### config.mk
export PLATFORM = asap7
export DESIGN_NAME = multicycle_controller
export DESIGN_NICKNAME = d
export VERILOG_FILES = /design/src/rtl/multicycle_controller.sv
export SDC_FILE = /design/constraint.sdc
export NUM_CORES = 1
export LEC_CHECK = 0
export ABC_AREA = 1
export BUFFER_PORTS_ARGS = -buffer_cell BUFx2_ASAP7_75t_R
export CORE_MARGIN = 0.5
export CORE_UTILIZATION = 55
export CORNER = BC
export CTS_CLUSTER_SIZE = 40
export DETAILED_ROUTE_END_ITERATION = 8
export PLACE_DENSITY = 0.85
export SLEW_MARGIN = 30
export SYNTH_ARGS = -nofsm -noshare
export SYNTH_HDL_FRONTEND = slang
export SYNTH_SLANG_ARGS = --single-unit
### constraint.sdc
# times in ps, capacitances in fF
create_clock -name clk -period 270 [get_ports clk]
set_input_delay 40.5 -clock clk [delete_from_list [all_inputs] [get_ports clk]]
set_output_delay 40.5 -clock clk [all_outputs]
set_load 2 [all_outputs]
### src/rtl/multicycle_controller.sv
// multicycle_controller: control FSM for a multicycle RISC-V core that shares
// one ALU and one unified memory across the phases of each instruction.
// Drives datapath selects, handshakes with memory (with a watchdog) and
// counts retired instructions.
module multicycle_controller #(
    parameter int MAX_WAIT = 16,
    parameter int CNT_W    = 32
) (
    input  logic             clk,
    input  logic             rst,
    input  logic [6:0]       opcode,
    input  logic             zero,
    input  logic             mem_ready,
    output logic             mem_req,
    output logic             mem_write,
    output logic             adr_src,
    output logic             ir_write,
    output logic             pc_write,
    output logic             reg_write,
    output logic [1:0]       alu_src_a,
    output logic [1:0]       alu_src_b,
    output logic [1:0]       alu_op,
    output logic [1:0]       result_src,
    output logic             illegal_op,
    output logic             bus_error,
    output logic [3:0]       state_o,
    output logic [CNT_W-1:0] retire_count
);

    localparam logic [6:0] OP_LW  = 7'b0000011;
    localparam logic [6:0] OP_SW  = 7'b0100011;
    localparam logic [6:0] OP_R   = 7'b0110011;
    localparam logic [6:0] OP_I   = 7'b0010011;
    localparam logic [6:0] OP_BEQ = 7'b1100011;

    // Wait counter only needs to reach MAX_WAIT-1; the timeout fires on the
    // cycle that would bring it to MAX_WAIT.
    localparam int                WAIT_W    = (MAX_WAIT > 0) ? $clog2(MAX_WAIT + 1) : 1;
    localparam logic [WAIT_W-1:0] WAIT_LAST = WAIT_W'((MAX_WAIT > 0) ? MAX_WAIT - 1 : 0);
    localparam logic              WDOG_EN   = (MAX_WAIT > 0);

    typedef enum logic [3:0] {
        S_FETCH    = 4'd0,
        S_DECODE   = 4'd1,
        S_MEMADR   = 4'd2,
        S_MEMREAD  = 4'd3,
        S_MEMWB    = 4'd4,
        S_MEMWRITE = 4'd5,
        S_EXEC_R   = 4'd6,
        S_EXEC_I   = 4'd7,
        S_ALUWB    = 4'd8,
        S_BRANCH   = 4'd9,
        S_HALT     = 4'd10
    } state_t;

    state_t            state_q, state_d;
    logic [WAIT_W-1:0] wait_q, wait_d;
    logic [CNT_W-1:0]  retire_q, retire_d;
    logic              bus_error_q, bus_error_d;
    logic              req_raw;
    logic              timeout;
    logic              retire;

    // Request states, independent of the reset mask so the watchdog sees them.
    assign req_raw = (state_q == S_FETCH) || (state_q == S_MEMREAD) || (state_q == S_MEMWRITE);
    assign timeout = WDOG_EN && req_raw && !mem_ready && (wait_q == WAIT_LAST);

    assign state_o      = state_q;
    assign bus_error    = bus_error_q;
    assign retire_count = retire_q;

    // Next state, Moore control decode, and retire strobe; all controls masked in reset.
    always_comb begin
        state_d    = state_q;
        retire     = 1'b0;
        mem_req    = 1'b0;
        mem_write  = 1'b0;
        adr_src    = 1'b0;
        ir_write   = 1'b0;
        pc_write   = 1'b0;
        reg_write  = 1'b0;
        alu_src_a  = 2'b00;
        alu_src_b  = 2'b00;
        alu_op     = 2'b00;
        result_src = 2'b00;
        illegal_op = 1'b0;
        case (state_q)
            S_FETCH: begin
                mem_req    = 1'b1;
                alu_src_b  = 2'b10;
                result_src = 2'b10;
                if (mem_ready) begin
                    ir_write = 1'b1;
                    pc_write = 1'b1;
                    state_d  = S_DECODE;
                end
            end
            S_DECODE: begin
                // Branch target (oldPC + imm) lands in ALUOut for BRANCH.
                alu_src_a = 2'b01;
                alu_src_b = 2'b01;
                case (opcode)
                    OP_LW, OP_SW: state_d = S_MEMADR;
                    OP_R:         state_d = S_EXEC_R;
                    OP_I:         state_d = S_EXEC_I;
                    OP_BEQ:       state_d = S_BRANCH;
                    default: begin
                        illegal_op = 1'b1;
                        state_d    = S_FETCH;
                    end
                endcase
            end
            S_MEMADR: begin
                alu_src_a = 2'b10;
                alu_src_b = 2'b01;
                state_d   = (opcode == OP_LW) ? S_MEMREAD : S_MEMWRITE;
            end
            S_MEMREAD: begin
                mem_req = 1'b1;
                adr_src = 1'b1;
                if (mem_ready) state_d = S_MEMWB;
            end
            S_MEMWB: begin
                result_src = 2'b01;
                reg_write  = 1'b1;
                retire     = 1'b1;
                state_d    = S_FETCH;
            end
            S_MEMWRITE: begin
                mem_req   = 1'b1;
                mem_write = 1'b1;
                adr_src   = 1'b1;
                if (mem_ready) begin
                    retire  = 1'b1;
                    state_d = S_FETCH;
                end
            end
            S_EXEC_R: begin
                alu_src_a = 2'b10;
                alu_op    = 2'b10;
                state_d   = S_ALUWB;
            end
            S_EXEC_I: begin
                alu_src_a = 2'b10;
                alu_src_b = 2'b01;
                alu_op    = 2'b10;
                state_d   = S_ALUWB;
            end
            S_ALUWB: begin
                reg_write = 1'b1;
                retire    = 1'b1;
                state_d   = S_FETCH;
            end
            S_BRANCH: begin
                alu_src_a = 2'b10;
                alu_op    = 2'b01;
                pc_write  = zero;
                retire    = 1'b1;
                state_d   = S_FETCH;
            end
            S_HALT: state_d = S_HALT;
            default: state_d = S_FETCH;
        endcase
        if (timeout) state_d = S_HALT;
        if (rst) begin
            mem_req    = 1'b0;
            mem_write  = 1'b0;
            adr_src    = 1'b0;
            ir_write   = 1'b0;
            pc_write   = 1'b0;
            reg_write  = 1'b0;
            alu_src_a  = 2'b00;
            alu_src_b  = 2'b00;
            alu_op     = 2'b00;
            result_src = 2'b00;
            illegal_op = 1'b0;
        end
    end

    // Watchdog count, sticky bus error, and wrapping retire counter.
    always_comb begin
        wait_d      = (req_raw && !mem_ready && state_d == state_q) ? wait_q + WAIT_W'(1) : '0;
        bus_error_d = bus_error_q | timeout;
        retire_d    = retire ? retire_q + CNT_W'(1) : retire_q;
    end

    // State and counters; reset has priority so an abandoned instruction never retires.
    always_ff @(posedge clk) begin
        if (rst) begin
            state_q     <= S_FETCH;
            wait_q      <= '0;
            retire_q    <= '0;
            bus_error_q <= 1'b0;
        end else begin
            state_q     <= state_d;
            wait_q      <= wait_d;
            retire_q    <= retire_d;
            bus_error_q <= bus_error_d;
        end
    end

endmodule

==> results.toml, run 1 <==
[run_status]
status = "completed"

[routing]
drt_iter0_drc = 40
wl_m3_um = 399
dr.pass1.iters = 2
m2Wirelength_um = 302
viasPerCell = 6.324
antenna_left = 0
via_count = 3225
drc = 0
wl_per_cell_um = 1.539
drt-total-wl_um = 785
route.m4.wl_um = 58

[power]
p_sw_uw = 113.7
seq_power_share_pct = 55.1
swShare_pct = 26.33
powerDensity_nw_per_um2 = 8541
total_leakage_power_uw = 0.03003
combPwrFrac_pct = 12.0
clkPwrFrac_pct = 32.9
vdd_drop_max_v = 0.003399
p_int_uw = 318.1

[layout]
n_antenna_cell = 0
area_growth_syn_to_layout_pct = 14.57
layout-drive-gt1-share_pct = 29.28
nNetsFinal = 454
final_cell_area_sq_um = 50.56

[critical_path]
reg2reg_from = "state_o[1]$_SDFF_PP0_"
cp_common_cell = "NOR2x1"
cpPeakStageDelay_ps = 63
crit_path_end_kind = "output pin"
r2r_cells = 9
arrival_ps = 216
start_kind = "flop"
r2r_end = "retire_count[5]$_SDFFE_PP0P_"
cp_cell_sequence = "NAND2x2, INVx2, AND2x4, NOR2x1, NOR2x1, AO21x1, BUFx2"
crit_slowest_cell = "DFFHQNx1"
crit_required_ps = 230
cp_num_buf_inv = 2
regToRegSetupSlack_ps = 30
cp_max_fo = 6
crit_type = "flop to output pin"
crit_family = "simple AND/OR/NAND/NOR gates"

[sta]
maxSlewViolCount = 0
final.period_utilization_pct = 94.91
setup_tns_ps = 0
min_period_ps = 256.3
hold_violations = 0
rsz0062_at_grt = "no"
worst_pin_slew_ps = 70.76
fin_skew_ps = 5.568
final-setup-viol-count = 0
fmax_mhz = 3902
max-slew-margin-rel_pct = 77.89

[hold_path]
hp-start = "rst"
hp-class = "input port to flop"
holdPathStages = 3
hold_path_end = "retire_count[28]$_SDFFE_PP0P_"

[yosys]
ys_ff_latch = 42
synthCells = 383
syn_avg_cell_area_sq_um = 0.1152
synth_top_area_share_pct = 27.75
synth_nets = 394
netlist_area_sq_um = 44.13
ys_warn_count = 1
synthDistinctLibCells = 28
synth_area_leader_cell = "DFFHQNx1"
synthTopCellsByArea = "DFFHQNx1 (28%), NOR2x1 (13%), NAND2x1 (7.9%)"
yosysSeqAreaShare_pct = 27.75

[global_routing]
grt_pass1_wl_um = 1309
grt_max_degree = 22
grt_pass1_vias = 3104
grt_util_all_layers_pct = 10.20
grt-ovfl-total = 0

[die]
initial_core_util_pct = 55.59
die_x_um = 9.957
ioPinCount = 63
row_count = 33
die_area_sq_um = 99.14
die_h_um = 9.957
core_sq_um = 79.39

[placed_design]
placed_area_sq_um = 49.78
dp_hpwl_um = 632
portBuffers = 62
place.gp.congestion = 0.5656

[clock_tree]
cts_root_buffer = "BUFx2"
numCtsBuffers = 5
postCtsSetupRepairBufs = 0
clock_sinks = 42
cts_tree = "built"
post_cts_resized = 0
cts_buffer_depth = 2
clk_pin_slew_worst_paths_ps = 32
htreeDepth = 2
clk_latency_ps = 42
hold_buffers = 0

[flow_run]
maxCapViolCount = 0
==> logic make-up after synthesis <==
logic type	Yosys count	synth area share (%)
AND/OR/NAND/NOR	192	44.50
buffers and inverters	74	8.920
flip-flops	42	27.75
XOR/XNOR	5	1.817
AO/OA/AOI/OAI	70	17.01
==> final cells by class <==
| class | instances | area, sq um |
|---|---|---|
| inverter | 62 | 2.872 |
| timing repair buffer | 65 | 4.782 |
| multi-input combinational | 267 | 27.95 |
| tap | 66 | 1.925 |
| clock buffer | 8 | 0.7873 |
| fill | 418 | 28.82 |
| sequential | 42 | 12.25 |
==> cells in the mapped netlist, drive strengths merged <==
library cell / instances
BUF: 12
AOI21: 18
AND2: 15
OA211: 2
XOR2: 3
OR4: 5
OA21: 12
NOR3: 12
NOR2: 72
NAND3: 10
AND4: 8
AO21: 20
NAND2: 49
XNOR2: 2
INV: 62
AND3: 21
OAI21: 17
AOI221: 1
DFFHQN: 42
==> power groups by stage <==
stage / Sequential, uW / Clock [uW] / Combinational [uW]
2_1_floorplan: 247 / 0 / 41.8
3_3_place_gp: 247 / 0 / 51.4
3_5_place_dp: 247 / 0 / 51.9
4_1_cts: 238 / 142 / 52.0
5_1_grt: 238 / 147 / 54.1
6_report: 238 / 142 / 51.9
==> metrics by stage <==
stage / utilization [%] / cells / hold slack, ps / worst slack (ps) / power (uW)
4_1_cts: 63.69 / 510 / 31.38 / 13.66 / 432.1
3_3_place_gp: 62.70 / 502 / 36.71 / 37.43 / 298.6
3_5_place_dp: 62.70 / 502 / 38.00 / 31.67 / 299.2
2_1_floorplan: - / 383 / 35.44 / 66.42 / 288.8
6_report: 63.69 / 510 / 31.88 / 13.74 / 431.9
5_1_grt: 63.69 / 510 / 31.89 / 3.478 / 439.4
==> sequential cells by signal, summed over array words and instances, names as in the netlist <==
register      cells
state_o           4
wait_q            5
retire_count     32
bus_error         1
==> worst max-delay path by stage <==
stage	start	cells after the start	slack, ps	endpoint
6_report	state_o[3]$_SDFF_PP0_	7	14	mem_req
5_1_grt	state_o[3]$_SDFF_PP0_	7	3	mem_req
4_1_cts	state_o[3]$_SDFF_PP0_	7	14	mem_req
3_5_place_dp	state_o[1]$_SDFF_PP0_	9	32	retire_count[5]$_SDFFE_PP0P_
3_3_place_gp	state_o[1]$_SDFF_PP0_	9	37	retire_count[5]$_SDFFE_PP0P_
2_1_floorplan	state_o[0]$_SDFF_PP0_	10	66	retire_count[21]$_SDFFE_PP0P_
==> layout by cell type, fill, tap and decap left out, types with 2 or more instances in the layout <==
master,count
INVx3,2
NAND3x1,10
AO21x1,19
OA211x2,2
NOR2x2,8
XOR2x2,3
DFFHQNx1,42
NOR2x1,64
AND4x1,8
AOI21x1,18
OA21x2,12
AND2x2,14
INVx1,57
OR4x1,5
BUFx2,68
XNOR2x2,2
NAND2x1,40
BUFx3,3
INVx4,2
NOR3x1,12
AND3x1,21
NAND2x2,9
OAI21x1,17
==> routing by layer <==
layer | vias up | share of wire (%) | GRT usage, %
M6 | 0 | 0 | 0
M7 | - | 0 | 0
M2 | 1672 | 38 | 22.63
M5 | 0 | 3.1 | 2.755
M3 | 175 | 51 | 21.44
M4 | 41 | 7.4 | 2.360
M1 | 1337 | - | -
==> worst reg2reg max path, delay by kind of cell, from the launching register on <==
| family | cells | stage delay (ps) |
|---|---|---|
| simple gates | 5 | 103 |
| flops | 1 | 67 |
| compound gates | 2 | 38 |
| buf+inv | 2 | 24 |
Power figures use the tool's default switching activity.
==> inputs of run 2 (changes only) <==
--- a/config.mk
+++ b/config.mk
@@ -7,12 +7,14 @@
 export LEC_CHECK = 0
 export ABC_AREA = 1
 export BUFFER_PORTS_ARGS = -buffer_cell BUFx2_ASAP7_75t_R
+export CELL_PAD_IN_SITES_DETAIL_PLACEMENT = 0
+export CELL_PAD_IN_SITES_GLOBAL_PLACEMENT = 1
 export CORE_MARGIN = 0.5
-export CORE_UTILIZATION = 55
+export CORE_UTILIZATION = 44
 export CORNER = BC
 export CTS_CLUSTER_SIZE = 40
 export DETAILED_ROUTE_END_ITERATION = 8
-export PLACE_DENSITY = 0.85
+export PLACE_DENSITY = 0.88
 export SLEW_MARGIN = 30
 export SYNTH_ARGS = -nofsm -noshare
 export SYNTH_HDL_FRONTEND = slang
==> results.toml, run 2 (same netlist as run 1, synthesis figures left out) <==
[placed_design]
placed_area_sq_um = 50.04
dp_hpwl_um = 655.5
place.gp.congestion = 0.5154
portBuffers = 62
pre_cts_ws_ps = 37.67

[critical_path]
r2r_end = "retire_count[1]$_SDFFE_PP0P_"
crit_type = "flop to output pin"
crit_path_end_kind = "output pin"
reg2reg_from = "state_o[1]$_SDFF_PP0_"
start_kind = "flop"
crit_required_ps = 230
arrival_ps = 219
r2r_cells = 9
regToRegSetupSlack_ps = 37
cp_max_fo = 6

[layout]
layout-drive-gt1-share_pct = 29.28
final_cell_area_sq_um = 50.55
final_cell_mix = "BUFx2 (69), NOR2x1 (64), INVx1 (57)"
final_common_cell = "BUFx2"
fill_cells = 539
nNetsFinal = 455
n_antenna_cell = 0
fin_util_pct = 52.34
largest_register_ffs = 32
area_growth_syn_to_layout_pct = 14.54

[routing]
m2Wirelength_um = 324
antenna_left = 0
dr.pass1.iters = 4
drt_iter0_drc = 38
drc = 0
viasPerCell = 6.246
route.m4.wl_um = 58
via_count = 3223
drt-total-wl_um = 826
wl_m3_um = 418
wl_per_cell_um = 1.601

[global_routing]
grt-ovfl-total = 0
grt_pass1_wl_um = 1387
grt_max_degree = 22
grt_util_all_layers_pct = 8.725
grt_pass1_vias = 3144

[sta]
maxSlewViolCount = 0
hold_violations = 0
worst_slack_ps = 10.96
worst_pin_slew_ps = 72.88
setup_tns_ps = 0
fmax_mhz = 3860
max-slew-margin-rel_pct = 77.22
min_period_ps = 259.0
final.period_utilization_pct = 95.94
fin_skew_ps = 3.677
rsz0062_at_grt = "no"
final-setup-viol-count = 0

[power]
powerDensity_nw_per_um2 = 7922
total_leakage_power_uw = 0.02984
vdd_drop_max_v = 0.002712
finalPower_uw = 400.5

[clock_tree]
numCtsBuffers = 5
htreeDepth = 2
postCtsSetupRepairBufs = 0
cts_root_buffer = "BUFx2"
cts_tree = "built"
cts_buffer_depth = 2
clock_sinks = 42
clk_pin_slew_worst_paths_ps = 25
hold_buffers = 0
clk_latency_ps = 40
post_cts_resized = 0

[die]
ioPinCount = 63
core_sq_um = 96.58
initial_core_util_pct = 45.70
die_h_um = 11.02
die_x_um = 11.02
row_count = 36
die_area_sq_um = 121.3

[flow_run]
maxCapViolCount = 0

[run_status]
status = "completed"

[hold_path]
hold_path_end = "state_o[2]$_SDFF_PP0_"
holdPathStages = 4
hp-class = "input port to flop"
hp-start = "opcode[4]"
==> run 2: metrics by stage <==
| step | instances | hold slack (ps) |
|---|---|---|
| after floorplan | 383 | 35.44 |
| after global placement | 509 | 36.53 |
| after detailed placement | 509 | 36.58 |
| after CTS | 516 | 32.46 |
| after global routing | 516 | 33.04 |
| final | 516 | 33.43 |
==> run 2: how the worst max path moves through the flow <==
stage	to	from
2_1_floorplan	retire_count[21]$_SDFFE_PP0P_	state_o[0]$_SDFF_PP0_
3_3_place_gp	retire_count[1]$_SDFFE_PP0P_	state_o[1]$_SDFF_PP0_
3_5_place_dp	retire_count[1]$_SDFFE_PP0P_	state_o[1]$_SDFF_PP0_
4_1_cts	mem_req	state_o[3]$_SDFF_PP0_
5_1_grt	mem_req	state_o[3]$_SDFF_PP0_
6_report	mem_req	state_o[3]$_SDFF_PP0_
==> run 2: power by group <==
group          total [uW]  switching, uW  internal [uW]
clock                 110           75.5           34.6
sequential            238           2.95            235
combinational        52.6           32.6           19.9
total                 400            111            289
==> run 2: critical path, stage by stage, from the launching register on <==
cell and delay (ps):
DFFHQNx1 63, NAND2x2 24, INVx2 12, AND2x4 19, NOR2x1 12, NOR2x1 12
AO21x1 19, BUFx2 16
==> run 2: routing by layer <==
layer  global-route usage [%]  part of all wire [%]
M7                          0                     0
M6                          0                     0
M5                      2.090                   2.9
M4                      2.417                   7.0
M3                      18.07                    51
M2                      19.66                    39
==> run 2: area by class of cell <==
type,instances,area (sq um),area share [%]
Inverter,62,2.872,5.682
Tap cell,72,2.100,4.153
Sequential cell,42,12.25,24.23
Multi-Input combinational cell,267,27.95,55.29
Clock buffer,7,0.5103,1.010
Timing Repair Buffer,66,4.870,9.634
==> inputs of run 3 (changes only) <==
--- a/config.mk
+++ b/config.mk
@@ -15,7 +15,8 @@
 export CTS_CLUSTER_SIZE = 40
 export DETAILED_ROUTE_END_ITERATION = 8
 export PLACE_DENSITY = 0.88
-export SLEW_MARGIN = 30
+export SETUP_SLACK_MARGIN = 40.0
+export SLEW_MARGIN = 25
 export SYNTH_ARGS = -nofsm -noshare
 export SYNTH_HDL_FRONTEND = slang
 export SYNTH_SLANG_ARGS = --single-unit
==> constraint.sdc (replaced) <==
# times in ps, capacitances in fF
create_clock -name clk -period 290 [get_ports clk]
set_input_delay 43.5 -clock clk [delete_from_list [all_inputs] [get_ports clk]]
set_output_delay 43.5 -clock clk [all_outputs]
set_load 2 [all_outputs]
==> results.toml, run 3 (same netlist as run 1, synthesis figures left out) <==
[layout]
largest_register_ffs = 32
n_antenna_cell = 0
final_common_cell = "BUFx2"
layout-drive-gt1-share_pct = 31.11
nNetsFinal = 461
fin_cells = 522
final_cell_mix = "BUFx2 (67), NOR2x1 (64), INVx1 (57)"
area_growth_syn_to_layout_pct = 16.22

[routing]
m2Wirelength_um = 332
wl_m3_um = 415
antenna_left = 0
viasPerCell = 6.157
route.m4.wl_um = 63
wl_per_cell_um = 1.598
drt_iter0_drc = 26
dr.pass1.iters = 3
via_count = 3214
drt-total-wl_um = 834
drc = 0

[clock_tree]
hold_buffers = 0
clock_sinks = 42
cts_root_buffer = "BUFx2"
htreeDepth = 2
clk_pin_slew_worst_paths_ps = 28
cts_tree = "built"
numCtsBuffers = 5
cts_buffer_depth = 2
clk_latency_ps = 41

[global_routing]
grt_pass1_wl_um = 1378
grt-ovfl-total = 0
grt_pass1_vias = 3155
grt_util_all_layers_pct = 8.640
grt_max_degree = 28

[die]
row_count = 36
ioPinCount = 63
die_area_sq_um = 121.3
die_h_um = 11.02
die_x_um = 11.02
core_sq_um = 96.58
initial_core_util_pct = 45.70

[placed_design]
pre_cts_ws_ps = 48.02
portBuffers = 62
place.gp.congestion = 0.5055
dp_hpwl_um = 650.9
dp_cells = 507

[power]
total_leakage_power_uw = 0.03118
finalPower_uw = 378.5
p_int_uw = 271.5
swShare_pct = 28.25
seq_power_share_pct = 58.6
powerDensity_nw_per_um2 = 7379
clkPwrFrac_pct = 28.3
p_sw_uw = 106.9
vdd_drop_max_v = 0.002775
combPwrFrac_pct = 13.1

[run_status]
status = "completed"

[sta]
final.period_utilization_pct = 84.73
max-slew-margin-rel_pct = 78.09
hold_violations = 0
rsz0062_at_grt = "yes"
final-setup-viol-count = 0
setup_tns_ps = 0
worst_pin_slew_ps = 70.11
maxSlewViolCount = 0
fin_skew_ps = 4.735
min_period_ps = 245.7
fmax_mhz = 4070
worst_slack_ps = 44.28

[hold_path]
hp-class = "input port to flop"

[critical_path]
reg2reg_from = "state_o[3]$_SDFF_PP0_"
crit_required_ps = 247
r2r_cells = 10
crit_type = "flop to output pin"
regToRegSetupSlack_ps = 59
r2r_end = "retire_count[17]$_SDFFE_PP0P_"
crit_path_end_kind = "output pin"
cp_max_fo = 4
start_kind = "flop"
crit_path_start = "state_o[2]$_SDFF_PP0_"
crit_path_end = "mem_req"
arrival_ps = 202

[flow_run]
maxCapViolCount = 0
-- run 3: cell types whose count changed in the layout (fill, tap and decap cells not counted), moves of 2 or more --
cell / before / now
BUFx3: 4 / 8
BUFx6f: 0 / 2
BUFx2: 69 / 67
DFFHQNx1: 42 / 38
DFFHQNx2: 0 / 4
-- run 3: repair_timing --
action | CTS | global route
endpoints found under the setup margin | 3 | 2
gates resized for setup | 4 | 0
cloned | 0 | 0
endpoints found under the hold margin | 0 | 0
setup buffers | 3 | 5
pin swaps | 0 | 1
-- run 3: worst min path at each step --
stage / start / to / slack [ps] / cells past startpoint
floorplan: bus_error$_SDFF_PP0_ / bus_error$_SDFF_PP0_ / 35 / 1
detailed placement: bus_error$_SDFF_PP0_ / bus_error$_SDFF_PP0_ / 37 / 1
global placement: bus_error$_SDFF_PP0_ / bus_error$_SDFF_PP0_ / 36 / 1
finish: opcode[4] / state_o[2]$_SDFF_PP0_ / 36 / 4
CTS: opcode[4] / state_o[2]$_SDFF_PP0_ / 35 / 4
global route: opcode[4] / state_o[2]$_SDFF_PP0_ / 35 / 4
-- run 3: cell type report --
cell class	instances	area (sq um)
multi-input combinational	267	27.95
fill	549	45.29
clock buffer	6	0.4811
clock inverter	1	0.07290
tap	72	2.100
timing repair buffer	72	5.511
sequential	42	12.31
inverter	62	2.872
-- run 3: power groups by stage --
stage                     Clock [uW]  Combinational, uW  Sequential [uW]
after global routing             114               52.0              222
after global placement             0               48.4              230
final                            107               49.7              222
after CTS                        109               48.7              222
after detailed placement           0               48.6              230
after floorplan                    0               38.9              230
-- run 3: per-layer routing --
| metal | global-route usage [%] | share of wire (%) | vias to the layer above |
|---|---|---|---|
| M1 | - | - | 1350 |
| M2 | 19.51 | 40 | 1671 |
| M3 | 17.87 | 50 | 153 |
| M4 | 2.318 | 7.6 | 40 |
| M5 | 2.124 | 2.8 | 0 |
| M6 | 0 | 0 | 0 |
| M7 | 0 | 0 | - |
-- run 3: critical path, stage by stage (launching register included) --
cell and delay (ps):
DFFHQNx2 56, NAND2x2 16, INVx2 10, AND2x4 19, NOR2x1 13, NOR2x1 13, AO21x1 19, BUFx2 15
-- run 3: per-stage QoR --
stage | hold slack, ps | util (%) | area (sq um)
finish | 35.70 | 53.11 | 51.29
global route | 34.63 | 53.11 | 51.29
CTS | 34.82 | 52.66 | 50.86
detailed placement | 37.01 | 51.69 | 49.92
global placement | 36.46 | 51.69 | 49.92
floorplan | 35.44 | - | 44.13
